===== config.mk =====
export PLATFORM = asap7
export DESIGN_NAME = scalar_wb_arbiter
export DESIGN_NICKNAME = d
export VERILOG_FILES = /design/src/rtl/scalar_wb_arbiter_pkg.sv /design/src/rtl/scalar_wb_arbiter_rr_arbiter.sv /design/src/rtl/scalar_wb_arbiter.sv
export SDC_FILE = /design/constraint.sdc
export NUM_CORES = 1
export LEC_CHECK = 0
export CAP_MARGIN = 20
export CORE_ASPECT_RATIO = 0.7
export CORE_UTILIZATION = 45
export CORNER = BC
export CTS_CLUSTER_SIZE = 8
export DETAILED_ROUTE_END_ITERATION = 10
export DONT_BUFFER_PORTS = 1
export PLACE_DENSITY = 0.67
export RECOVER_POWER = 100
export SKIP_LAST_GASP = 1
export SYNTH_ARGS = -nofsm -noshare
export SYNTH_HDL_FRONTEND = slang
export SYNTH_SLANG_ARGS = --single-unit

===== constraint.sdc =====
# times in ps, capacitances in fF
create_clock -name clk -period 280 [get_ports clk]
set_input_delay 0 -clock clk [delete_from_list [all_inputs] [get_ports clk]]
set_output_delay 0 -clock clk [all_outputs]
set_load 1 [all_outputs]

===== src/rtl/scalar_wb_arbiter_pkg.sv =====
// Shared constants for the scalar write-back arbiter: register-file command codes,
// requester indices and a width helper for encoded grant indices.
package scalar_wb_arbiter_pkg;

    localparam logic [1:0] SCALAR_RF_NOP   = 2'b00;
    localparam logic [1:0] SCALAR_RF_WRITE = 2'b01;

    localparam int WB_REQ_ALU  = 0;
    localparam int WB_REQ_LOAD = 1;
    localparam int WB_REQ_VEC  = 2;

    function automatic int idx_width(input int n);
        return (n > 1) ? $clog2(n) : 1;
    endfunction

endpackage


===== src/rtl/scalar_wb_arbiter_rr_arbiter.sv =====
// Combinational round-robin arbiter: searches from last_grant+1, wrapping modulo
// NUM_REQ, and returns the first active request as one-hot plus encoded index.
module rr_arbiter
    import scalar_wb_arbiter_pkg::*;
#(
    parameter int NUM_REQ = 3,
    parameter int IDX_W   = idx_width(NUM_REQ)
) (
    input  logic [NUM_REQ-1:0] req,
    input  logic [IDX_W-1:0]   last_grant,
    output logic [NUM_REQ-1:0] grant,
    output logic [IDX_W-1:0]   grant_idx
);

    logic             found;
    logic [IDX_W-1:0] idx;

    always_comb begin
        grant     = '0;
        grant_idx = '0;
        found     = 1'b0;
        idx       = '0;
        for (int k = 1; k <= NUM_REQ; k++) begin
            idx = IDX_W'((int'(last_grant) + k) % NUM_REQ);
            if (!found && req[idx]) begin
                found      = 1'b1;
                grant[idx] = 1'b1;
                grant_idx  = idx;
            end
        end
    end

endmodule


===== src/rtl/scalar_wb_arbiter.sv =====
// Round-robin sharing of the scalar register-file write port, with a registered
// output stage and a 32-entry pending-write scoreboard for decode hazard checks.
module scalar_wb_arbiter
    import scalar_wb_arbiter_pkg::*;
#(
    parameter int SCALAR_REG_LEN = 64,
    parameter int NUM_REQ        = 3
) (
    input  logic                          clk,
    input  logic                          rst,
    input  logic                          rdy_in,
    input  logic [NUM_REQ-1:0]            req_valid,
    input  logic [5*NUM_REQ-1:0]          req_rd,
    input  logic [SCALAR_REG_LEN*NUM_REQ-1:0] req_data,
    output logic [NUM_REQ-1:0]            req_ready,
    input  logic                          issue_valid,
    input  logic [4:0]                    issue_rd,
    input  logic [4:0]                    query_rs1,
    input  logic [4:0]                    query_rs2,
    input  logic [4:0]                    query_rd,
    output logic                          rs1_busy,
    output logic                          rs2_busy,
    output logic                          rd_busy,
    output logic [1:0]                    rf_signal,
    output logic [4:0]                    wb_rd,
    output logic [SCALAR_REG_LEN-1:0]     wb_data,
    output logic                          write_back_enabled
);

    localparam int IDX_W = idx_width(NUM_REQ);

    // Handshake: requester i transfers in a cycle where req_valid[i] && req_ready[i].
    // req_ready is one-hot and may depend on req_valid; requesters hold rd/data
    // stable and must not make req_valid depend on req_ready.

    logic [NUM_REQ-1:0]        req_gated;
    logic [NUM_REQ-1:0]        grant;
    logic [IDX_W-1:0]          grant_idx;
    logic [IDX_W-1:0]          last_grant;
    logic                      transfer;
    logic [4:0]                sel_rd;
    logic [SCALAR_REG_LEN-1:0] sel_data;
    logic [31:0]               busy;
    logic [31:0]               busy_next;

    assign req_gated = (rst && rdy_in) ? req_valid : '0;

    rr_arbiter #(
        .NUM_REQ(NUM_REQ),
        .IDX_W  (IDX_W)
    ) u_rr_arbiter (
        .req       (req_gated),
        .last_grant(last_grant),
        .grant     (grant),
        .grant_idx (grant_idx)
    );

    assign req_ready = grant;
    assign transfer  = |grant;

    always_comb begin
        sel_rd   = '0;
        sel_data = '0;
        for (int i = 0; i < NUM_REQ; i++) begin
            if (grant[i]) begin
                sel_rd   = sel_rd | req_rd[5*i +: 5];
                sel_data = sel_data | req_data[SCALAR_REG_LEN*i +: SCALAR_REG_LEN];
            end
        end
    end

    // Clear is applied first so a same-edge issue to the committing register wins.
    always_comb begin
        busy_next = busy;
        if (write_back_enabled) begin
            busy_next[wb_rd] = 1'b0;
        end
        if (issue_valid && (issue_rd != 5'd0)) begin
            busy_next[issue_rd] = 1'b1;
        end
        busy_next[0] = 1'b0;
    end

    always_ff @(posedge clk) begin
        if (!rst) begin
            busy               <= '0;
            last_grant         <= IDX_W'(NUM_REQ - 1);
            write_back_enabled <= 1'b0;
            rf_signal          <= SCALAR_RF_NOP;
            wb_rd              <= '0;
            wb_data            <= '0;
        end else if (rdy_in) begin
            busy <= busy_next;
            if (transfer) begin
                last_grant <= grant_idx;
            end
            if (transfer && (sel_rd != 5'd0)) begin
                write_back_enabled <= 1'b1;
                rf_signal          <= SCALAR_RF_WRITE;
                wb_rd              <= sel_rd;
                wb_data            <= sel_data;
            end else begin
                write_back_enabled <= 1'b0;
                rf_signal          <= SCALAR_RF_NOP;
            end
        end
    end

    assign rs1_busy = busy[query_rs1];
    assign rs2_busy = busy[query_rs2];
    assign rd_busy  = busy[query_rd];

endmodule


==> run_results.csv, run 1 <==
group,metric,value,unit
clock_tree,cts_buffers,9,
timing,fin_skew,3.05,ps
synthesis,ys_seq_area_frac,0.287,
floorplan,pin_count,312,
power_and_ir_drop,p_comb_frac,0.377,
final_layout,final_common_cell,"BUFx2",
synthesis,syn-num-nets,1117,
floorplan,start_util,0.463,
final_layout,antennaDiodeCount,0,
worst_setup_path,startpoint_type,"flop",
routing,num_vias,11200,
routing,viasPerCell,8.38,
routing,dr_wl_m3,1.54,mm
final_layout,syn_to_final_growth,28.7,%
hold_path,holdPathStages,4,
status,violations,"negative setup slack",
synthesis,syn_area,105,sq um
clock_tree,cts_tree,"done",
power_and_ir_drop,switching_share,0.293,
routing,drtAntennaViolNets,0,
synthesis,netlist_instances,883,
power_and_ir_drop,peakVddDrop,0.00398,V
routing,drc_errors,0,
routing,wl_m2,1.17,mm
job,drv_cap,0,
routing,m4WireLength,670,microns
place,port_buffers,0,
worst_setup_path,critical_path_class,"reg2reg",
timing,final.setup.worst_slack,-15.9,ps
routing,drt_first_pass_iters,4,
final_layout,design_area,135,sq um
timing,fin_crit,296,ps
synthesis,synth_area_per_cell,0.119,sq um
worst_setup_path,critPathMaxFanout,63,
hold_path,holdPathEnd,"wb_data[8]",
hold_path,hp-class,"in2reg",
grt,grt_pass1_vias,8773,
clock_tree,cts_sinks,103,
timing,worst_slew_pin_slew,181,ps
clock_tree,cts.path.max_buffers,2,
clock_tree,htreeDepth,3,
worst_setup_path,ff2ff_setup_slack,-16,ps
worst_setup_path,cp_data_arrival_time,345,ps
routing,drtIter0Drc,330,
power_and_ir_drop,p_leak,97.1,nW
power_and_ir_drop,p_sw,474,uW
place,gp_congestion,0.584,
status,outcome,"complete, but fails checks",
floorplan,die_area,299,sq um
clock_tree,clk_pin_slew_worst_paths,21,ps
grt,grt_pass1_wl,4.65,mm
place,dpl.hpwl,2.21,mm
final_layout,nFillCells,986,
floorplan,rows,46,
routing,wl_per_cell,2.72,microns
floorplan,dieWidth,20.2,microns
worst_setup_path,cp-end-kind,"flop",
worst_setup_path,critical_path_required,329,ps
timing,setup_violations,41,
power_and_ir_drop,p_seq_frac,0.409,
final_layout,fin_nets,1471,
timing,maxSlewHeadroom,0.434,
routing,routed_wl,3.62,mm
synthesis,yosysWarnings,1,
place,placed_area,103,sq um
grt,grt.total_usage,0.123,
floorplan,core,226,sq um
worst_setup_path,r2r-end,"wb_data[52]",
worst_setup_path,r2r_cells,8,
power_and_ir_drop,p_clk_frac,0.215,
power_and_ir_drop,p_per_area,12000,nW/um^2
timing,post-route-period-util,1.06,
final_layout,final_cell_count_no_fill,1332,
synthesis,yosys.cell_types.count,31,
grt,grt_max_degree,89,
power_and_ir_drop,p_int,1.14,mW
final_layout,post_route_cells_drive_above_1_share,0.553,
worst_setup_path,r2r-start,"last_grant[0]",
floorplan,die_h,14.8,microns
timing,final-hold-violation-count,0,
timing,drv_slew,0,
clock_tree,clk_latency,50,ps
final_layout,final_cell_mix,"BUFx2, OA211x2, INVx1",
power_and_ir_drop,finalPower,1.61,mW
timing,fmax,3380,MHz
timing,setup_tns,-301,ps
place,dp_cells,907,
synthesis,ys_ff_latch,103,
final_layout,utilization,0.596,
grt,grt-ovfl-total,0,
clock_tree,cts_root_buf,"BUFx4",
hold_path,hp-start,"req_data[136]",
-- power groups by stage --
stage          registers, mW  clock network (mW)  logic (mW)
2_1_floorplan          0.676                   0       0.438
3_3_place_gp           0.681                   0       0.444
3_5_place_dp           0.682                   0       0.446
4_1_cts                0.659               0.347       0.519
5_1_grt                0.662               0.361       0.627
6_report               0.660               0.347       0.608
-- synthesized netlist by cell type, drive strengths merged --
cell | instances | area (sq um)
INV | 108 | 4.72
XNOR2 | 1 | 0.160
AND2 | 20 | 1.75
AND3 | 25 | 2.20
BUF | 96 | 7.76
AND5 | 1 | 0.117
NAND2 | 48 | 4.20
AOI21 | 13 | 1.52
TIELO | 1 | 0.0437
OR3 | 85 | 7.44
NAND3 | 1 | 0.160
MAJ | 1 | 0.131
OA21 | 27 | 2.76
OR4 | 66 | 6.74
AO21 | 54 | 4.72
AND4 | 8 | 0.816
AO221 | 3 | 0.437
AO33 | 3 | 0.437
OAI22 | 3 | 0.437
NOR2 | 34 | 2.97
OR2 | 1 | 0.0875
AO222 | 64 | 11.2
DFFHQN | 103 | 30.0
OAI21 | 1 | 0.117
AOI221 | 2 | 0.408
OA211 | 112 | 13.1
AO32 | 2 | 0.233
-- logic make-up (layout without fill, tap and decap cells) --
logic type | Yosys count | after routing | synth area share
DFF | 103 | 103 | 0.287
xor gates and xnor gates | 1 | 1 | 0.00153
other | 1 | 1 | 0.000418
and+or+nand+nor | 289 | 289 | 0.253
AOI/OAI and AO/OA | 284 | 284 | 0.338
buffers and inverters | 204 | 561 | 0.119
adders and majority gates | 1 | 1 | 0.00125
-- sequential cells by signal, summed over array words and instances (netlist names) --
register and flops:
wb_rd 5, busy 31, wb_data 64, rf_signal 1, last_grant 2
-- worst max path at each step --
stage	end	cells after the start	slack, ps	start
floorplan	wb_data[10]	9	31	last_grant[0]
global placement	wb_data[12]	7	12	last_grant[0]
detailed placement	wb_data[48]	7	8	last_grant[0]
CTS	wb_data[54]	8	3	last_grant[0]
global route	wb_data[52]	8	-11	last_grant[1]
finish	wb_data[52]	8	-16	last_grant[0]
-- critical path, cell delays in order (launching register included) --
cell      delay [ps]
DFFHQNx2          56
XNOR2x2           26
NAND2x1           11
AND3x1            25
BUFx6f            24
AO222x2           59
BUFx2             15
BUFx2             13
OA211x2           21
-- metal layers --
layer	share of wire	global-route usage
M6	0	0
M7	0	0
M2	0.32	0.278
M5	0.066	0.0375
M4	0.18	0.0776
M3	0.43	0.211
-- metrics by stage --
stage	worst slack (ps)	hold WS (ps)
2_1_floorplan	31.0	7.71
3_3_place_gp	11.7	-0.293
3_5_place_dp	7.92	0.0293
4_1_cts	3.46	-30.2
5_1_grt	-11.3	-2.23
6_report	-15.9	0.645
-- what timing repair did --
action                                  4_1_cts  5_1_grt
setup buffers                                 0        3
hold buffers                                185      223
hold endpoints to repair                    103       67
gates resized for setup                       0        4
endpoints found under the setup margin        0       30
-- area by class of cell --
type	count	area (sq um)	share of cell area
multi-input combinational	575	62.1	0.461
timing repair buffer	439	33.2	0.247
sequential	103	30.1	0.223
inverter	108	4.72	0.0351
tap	92	2.68	0.0199
clock buffer	12	1.66	0.0123
clock inverter	2	0.146	0.00108
tie	1	0.0437	0.000325
(Power assumes the default switching activity.)
==> inputs of run 2 (changes only) <==
--- a/config.mk
+++ b/config.mk
@@ -9,6 +9,7 @@
 export CORE_ASPECT_RATIO = 0.7
 export CORE_UTILIZATION = 45
 export CORNER = BC
+export CTS_BUF_LIST = BUFx8_ASAP7_75t_R BUFx16f_ASAP7_75t_R
 export CTS_CLUSTER_SIZE = 8
 export DETAILED_ROUTE_END_ITERATION = 10
 export DONT_BUFFER_PORTS = 1
==> run_results.csv, run 2 (synthesis results as in run 1) <==
group,metric,value,unit
worst_setup_path,critical_path_class,"reg2reg",
final_layout,largest_register_ffs,64,
worst_setup_path,cpMaxStageDelayCell,"AO222x2",
job,drv_cap,0,
hold_path,hp-start,"req_valid[2]",
timing,post-route-period-util,1.01,
power_and_ir_drop,p_int,1.14,mW
worst_setup_path,r2r-end,"wb_data[52]",
timing,fmax,3530,MHz
power_and_ir_drop,switching_share,0.288,
routing,num_vias,10400,
routing,drt_first_pass_iters,4,
status,outcome,"complete, but fails checks",
power_and_ir_drop,p_seq_frac,0.412,
power_and_ir_drop,p_comb_frac,0.352,
worst_setup_path,cp-end-kind,"flop",
routing,wl_per_cell,2.75,microns
grt,grt_pass1_wl,4.66,mm
final_layout,largestRegisters,"wb_data (64), busy (31), wb_rd (5)",
timing,setup_tns,-3.16,ps
clock_tree,clk_latency,44,ps
routing,drtIter0Drc,266,
clock_tree,cts_tree,"done",
final_layout,final_cell_mix,"BUFx2, OA211x2, INVx1",
worst_setup_path,r2r_cells,8,
final_layout,antennaDiodeCount,0,
hold_path,hp-class,"in2reg",
routing,routed_wl,3.36,mm
grt,grt-ovfl-total,0,
clock_tree,htreeDepth,3,
floorplan,pin_count,312,
worst_setup_path,ff2ff_setup_slack,-3,ps
clock_tree,clk_pin_slew_worst_paths,14,ps
power_and_ir_drop,p_per_area,12700,nW/um^2
power_and_ir_drop,p_sw,463,uW
grt,grt_pass1_vias,8740,
timing,final-hold-violation-count,0,
worst_setup_path,path_cells,"XNOR2x2 > NAND2x1 > AND3x1 > BUFx6f > AO222x2 > BUFx2 > BUFx2 > OA211x2",
clock_tree,cts.path.max_buffers,2,
power_and_ir_drop,peakVddDrop,0.00382,V
floorplan,rows,46,
grt,m3_usage,0.207,
clock_tree,cts_sinks,103,
worst_setup_path,crit_path_frequent_cell,"BUFx2",
place,dpl.hpwl,2.21,mm
floorplan,start_util,0.463,
hold_path,holdPathStages,4,
worst_setup_path,critPathMaxFanout,63,
floorplan,die_area,299,sq um
timing,fin_skew,3.91,ps
worst_setup_path,startpoint_type,"flop",
routing,drtAntennaViolNets,0,
floorplan,die_h,14.8,microns
worst_setup_path,r2r-start,"last_grant[0]",
routing,drc_errors,0,
final_layout,fin_nets,1360,
grt,grt.total_usage,0.123,
timing,setup_violations,1,
power_and_ir_drop,p_leak,92.0,nW
timing,final.setup.worst_slack,-3.16,ps
clock_tree,cts_root_buf,"BUFx8",
power_and_ir_drop,finalPower,1.61,mW
clock_tree,cts_buffers,9,
routing,viasPerCell,8.50,
grt,grt_max_degree,87,
final_layout,final_common_cell,"BUFx2",
timing,maxSlewHeadroom,0.445,
grt,m2_usage,0.282,
place,port_buffers,0,
grt,top_usage_layer,"M2",
final_layout,largest-register,"wb_data",
final_layout,post_route_cells_drive_above_1_share,0.508,
status,violations,"negative setup slack",
grt,use_m4,0.0780,
power_and_ir_drop,p_clk_frac,0.235,
timing,worst_slew_pin_slew,178,ps
worst_setup_path,slowest_delay,55,ps
timing,drv_slew,0,
worst_setup_path,cp_data_arrival_time,324,ps
hold_path,holdPathEnd,"last_grant[0]",
floorplan,core,226,sq um
place,preCtsSetupSlack,7.92,ps
final_layout,syn_to_final_growth,21.2,%
timing,fin_crit,283,ps
place,gp_congestion,0.584,
floorplan,dieWidth,20.2,microns
worst_setup_path,critical_path_required,320,ps
## run 2: repair_timing
action	4_1_cts	5_1_grt
gates resized for setup	0	4
setup buffers	0	3
hold endpoints to repair	103	56
hold buffers	186	111
endpoints found under the setup margin	0	28
## run 2: power groups by stage
stage / sequential (mW) / clock (mW) / combinational (mW)
finish: 0.663 / 0.378 / 0.566
global route: 0.665 / 0.397 / 0.586
CTS: 0.663 / 0.381 / 0.521
detailed placement: 0.682 / 0 / 0.446
global placement: 0.681 / 0 / 0.444
floorplan: 0.676 / 0 / 0.438
## run 2: routing by layer
layer  wire length (microns)  share of wire
M3                      1340           0.40
M7                         0              0
M4                       644           0.19
M2                      1140           0.34
M5                       239          0.071
M6                         0              0
## run 2: how the worst max path moves through the flow
stage / from / endpoint / depth (start not counted)
after detailed placement: last_grant[0] / wb_data[48] / 7
after global placement: last_grant[0] / wb_data[12] / 7
after global routing: last_grant[1] / wb_data[54] / 9
final: last_grant[0] / wb_data[52] / 8
after CTS: last_grant[0] / wb_data[54] / 8
after floorplan: last_grant[0] / wb_data[10] / 9
## run 2: cell type report
| cell class | count | area [sq um] |
|---|---|---|
| fill | 1031 | 99.2 |
| multi-input combinational | 575 | 62.1 |
| sequential | 103 | 30.1 |
| timing repair buffer | 328 | 25.1 |
| inverter | 108 | 4.72 |
| tap | 92 | 2.68 |
| clock buffer | 10 | 1.90 |
| clock inverter | 4 | 0.248 |
| tie | 1 | 0.0437 |
## run 2: stage by stage
stage / std cells / utilization / cell area, sq um / hold slack [ps]
global placement: 907 / 0.455 / 103 / -0.293
global route: 1221 / 0.561 / 127 / 0.811
detailed placement: 907 / 0.455 / 103 / 0.0293
floorplan: 883 / - / 105 / 7.71
CTS: 1107 / 0.524 / 118 / -9.08
finish: 1221 / 0.561 / 127 / 2.50
## run 2: critical path, delay by kind of cell (launching register included)
family	cells	cell delay, ps
and+or+nand+nor	2	35
buffers and inverters	3	51
xor gates and xnor gates	1	26
DFF	1	54
AOI/OAI and AO/OA	2	76
==> inputs of run 3 (changes only) <==
--- a/config.mk
+++ b/config.mk
@@ -5,6 +5,7 @@
 export SDC_FILE = /design/constraint.sdc
 export NUM_CORES = 1
 export LEC_CHECK = 0
+export ABC_AREA = 1
 export CAP_MARGIN = 20
 export CORE_ASPECT_RATIO = 0.7
 export CORE_UTILIZATION = 45
@@ -18,4 +19,6 @@
 export SKIP_LAST_GASP = 1
 export SYNTH_ARGS = -nofsm -noshare
 export SYNTH_HDL_FRONTEND = slang
+export SYNTH_HIERARCHICAL = 1
+export SYNTH_MINIMUM_KEEP_SIZE = 0
 export SYNTH_SLANG_ARGS = --single-unit
==> constraint.sdc (replaced) <==
# times in ps, capacitances in fF
create_clock -name clk -period 280 [get_ports clk]
set_input_delay 14 -clock clk [delete_from_list [all_inputs] [get_ports clk]]
set_output_delay 14 -clock clk [all_outputs]
set_load 1 [all_outputs]
==> run_results.csv, run 3 <==
group,metric,value,unit
status,outcome,"complete, but fails checks",
status,violations,"negative setup slack",
synthesis,syn-num-nets,1239,
clock_tree,cts_root_buf,"BUFx8",
synthesis,ys_seq_area_frac,0.266,
clock_tree,htreeDepth,3,
synthesis,dominantRegCellSynth,"DFFHQNx1",
worst_setup_path,critPathMaxFanout,9,
floorplan,die_h,15.2,microns
worst_setup_path,ff2ff_setup_slack,-10,ps
synthesis,synth_area_leader_cell,"DFFHQNx1",
final_layout,largest_register_ffs,64,
routing,drc_errors,0,
synthesis,synthAdderAreaFrac,0,
floorplan,core,244,sq um
final_layout,largest-register,"wb_data",
grt,use_m4,0.0571,
clock_tree,clk_pin_slew_worst_paths,16,ps
power_and_ir_drop,p_comb_frac,0.435,
synthesis,netlist_instances,1005,
timing,fin_crit,290,ps
synthesis,synth_area_per_cell,0.112,sq um
routing,drtIter0Drc,225,
final_layout,fin_nets,1412,
timing,worst_slew_pin_slew,252,ps
worst_setup_path,r2r-end,"wb_data[36]",
worst_setup_path,cpMaxStageDelayCell,"DFFHQNx1",
clock_tree,cts_buffers,9,
floorplan,die_area,319,sq um
timing,hold_ws,1.52,ps
routing,drtAntennaViolNets,0,
final_layout,nFillCells,1231,
synthesis,ys_ff_latch,103,
timing,maxSlewHeadroom,0.213,
synthesis,synth.top_cell.area_share,0.266,
power_and_ir_drop,p_clk_frac,0.218,
job,drv_cap,0,
power_and_ir_drop,p_int,1.30,mW
clock_tree,cts.path.max_buffers,2,
final_layout,largestRegisters,"wb_data (64), busy (31), wb_rd (5)",
place,dp_cells,1078,
timing,final-hold-violation-count,0,
synthesis,yosys.cell_types.count,29,
power_and_ir_drop,p_sw,751,uW
final_layout,post_route_cells_drive_above_1_share,0.277,
clock_tree,cts_tree,"done",
worst_setup_path,crit_family,"simple AND/OR/NAND/NOR gates",
synthesis,synth-xor-area-share,0.00155,
hold_path,holdPathEnd,"wb_data[4]",
timing,drv_slew,0,
synthesis,ys_top_cells_by_count,"NOR2x1, INVx1, AO21x1, DFFHQNx1, NAND2x1",
synthesis,yosysWarnings,33,
floorplan,rows,48,
timing,setup_violations,68,
place,dpl.hpwl,2.27,mm
grt,grt-ovfl-total,0,
grt,grt_max_degree,63,
power_and_ir_drop,p_per_area,15100,nW/um^2
synthesis,synth_comb_area_leader,"compound AO/OA/AOI/OAI gates",
routing,num_vias,9426,
final_layout,final_common_cell,"BUFx2",
timing,fmax,3450,MHz
worst_setup_path,cp_data_arrival_time,322,ps
synthesis,yosys.area_share.simple,0.279,
floorplan,start_util,0.462,
synthesis,synth.most_common_cell,"NOR2x1",
clock_tree,cts_sinks,103,
worst_setup_path,startpoint_type,"flop",
grt,m2_usage,0.269,
power_and_ir_drop,p_leak,84.1,nW
routing,wl_per_cell,2.39,microns
place,port_buffers,0,
clock_tree,clk_latency,43,ps
worst_setup_path,critical_path_class,"reg2reg",
timing,post-route-period-util,1.03,
power_and_ir_drop,p_seq_frac,0.347,
hold_path,hp-class,"in2reg",
routing,viasPerCell,7.37,
floorplan,dieWidth,20.9,microns
final_layout,syn_to_final_growth,19.9,%
hold_path,hp-start,"req_data[68]",
worst_setup_path,crit_buf_inv,6,
timing,final.setup.worst_slack,-9.72,ps
final_layout,antennaDiodeCount,0,
hold_path,holdPathStages,4,
synthesis,synthArstFlopShare,0,
grt,grt_pass1_vias,8750,
timing,rsz0062_at_grt,"true",
place,gp_congestion,0.585,
final_layout,final_cell_count_no_fill,1279,
worst_setup_path,critical_path_required,312,ps
routing,drt_first_pass_iters,4,
synthesis,synth_compound_area_frac,0.348,
routing,routed_wl,3.06,mm
worst_setup_path,r2r-start,"last_grant[1]",
worst_setup_path,r2r_cells,18,
synthesis,synth_area_leaders,"DFFHQNx1, NOR2x1, OAI21x1",
grt,grt.total_usage,0.114,
power_and_ir_drop,switching_share,0.366,
power_and_ir_drop,peakVddDrop,0.00599,V
worst_setup_path,slowest_delay,39,ps
grt,top_usage_layer,"M2",
final_layout,final_cell_mix,"BUFx2, NOR2x1, INVx1, AO21x1, DFFHQNx1",
worst_setup_path,cp-end-kind,"flop",
grt,m3_usage,0.198,
timing,fin_skew,2.98,ps
place,preCtsSetupSlack,-19.1,ps
synthesis,syn_area,113,sq um
worst_setup_path,path_cells,"INVx2 > BUFx3 > NAND2x1 > NOR2x1 > NOR2x1 > NAND2x2 > NAND3x1 > NAND3x1 > BUFx3 > NAND2x1 > AND3x1 > NAND2x1 > INVx1 > AOI21x1 > BUFx6f > BUFx3 > OAI21x1 > NOR2x1",
floorplan,pin_count,312,
grt,grt_pass1_wl,4.60,mm
## run 3: worst max path at each step
stage	from	endpoint	slack, ps	depth (start not counted)
2_1_floorplan	last_grant[1]	wb_data[47]	-6	18
3_3_place_gp	last_grant[1]	wb_data[59]	-16	16
3_5_place_dp	last_grant[1]	wb_data[38]	-19	16
4_1_cts	last_grant[1]	wb_data[24]	-5	16
5_1_grt	last_grant[1]	wb_data[24]	-21	18
6_report	last_grant[1]	wb_data[36]	-10	18
## run 3: area by class of cell
cell class | count | area, sq um | area share
sequential | 103 | 30.0 | 0.222
timing repair buffer | 233 | 19.6 | 0.145
inverter | 131 | 5.89 | 0.0435
tap | 96 | 2.80 | 0.0207
clock inverter | 4 | 0.700 | 0.00517
tie | 1 | 0.0437 | 0.000323
clock buffer | 12 | 2.25 | 0.0166
multi-input combinational | 699 | 74.0 | 0.547
## run 3: power groups by stage
stage               clock network (mW)  registers (mW)  logic, mW
floorplan                            0           0.729      0.680
global placement                     0           0.732      0.731
detailed placement                   0           0.732      0.734
CTS                              0.448           0.713      0.869
global route                     0.465           0.715      0.929
finish                           0.446           0.712      0.891
## run 3: metrics by stage
| step | total power [mW] | area, sq um | util | setup TNS, ps |
|---|---|---|---|---|
| finish | 2.05 | 135 | 0.554 | -360 |
| global route | 2.11 | 135 | 0.554 | -1129 |
| CTS | 2.03 | 134 | 0.550 | -197 |
| detailed placement | 1.47 | 116 | 0.476 | -1098 |
| global placement | 1.46 | 116 | 0.476 | -905 |
| floorplan | 1.41 | 115 | - | -219 |
## run 3: metal layers
layer	vias to the layer above	routed length, microns
M4	188	463
M6	0	0
M3	741	1250
M7	-	0
M1	3639	-
M5	0	209
M2	4858	1140
## run 3: cells by family (layout without fill, tap and decap cells)
logic type | Yosys count | in the layout
and+or+nand+nor | 338 | 338
xor gates and xnor gates | 1 | 1
other | 1 | 1
DFF | 103 | 103
AOI/OAI and AO/OA | 360 | 360
buffers and inverters | 202 | 380
## run 3: worst min-delay path: stages
cell and delay (ps):
AO22x1 13, AO21x1 16, NOR2x2 7, NOR2x1 7
## run 3: timing repair
| action | in CTS | in global routing |
|---|---|---|
| endpoints found under the setup margin | 70 | 70 |
| endpoints found under the hold margin | 102 | 2 |
| hold buffers | 175 | 2 |
| pin swaps | 5 | 5 |
| setup buffers | 7 | 0 |
| gates cloned | 1 | 0 |
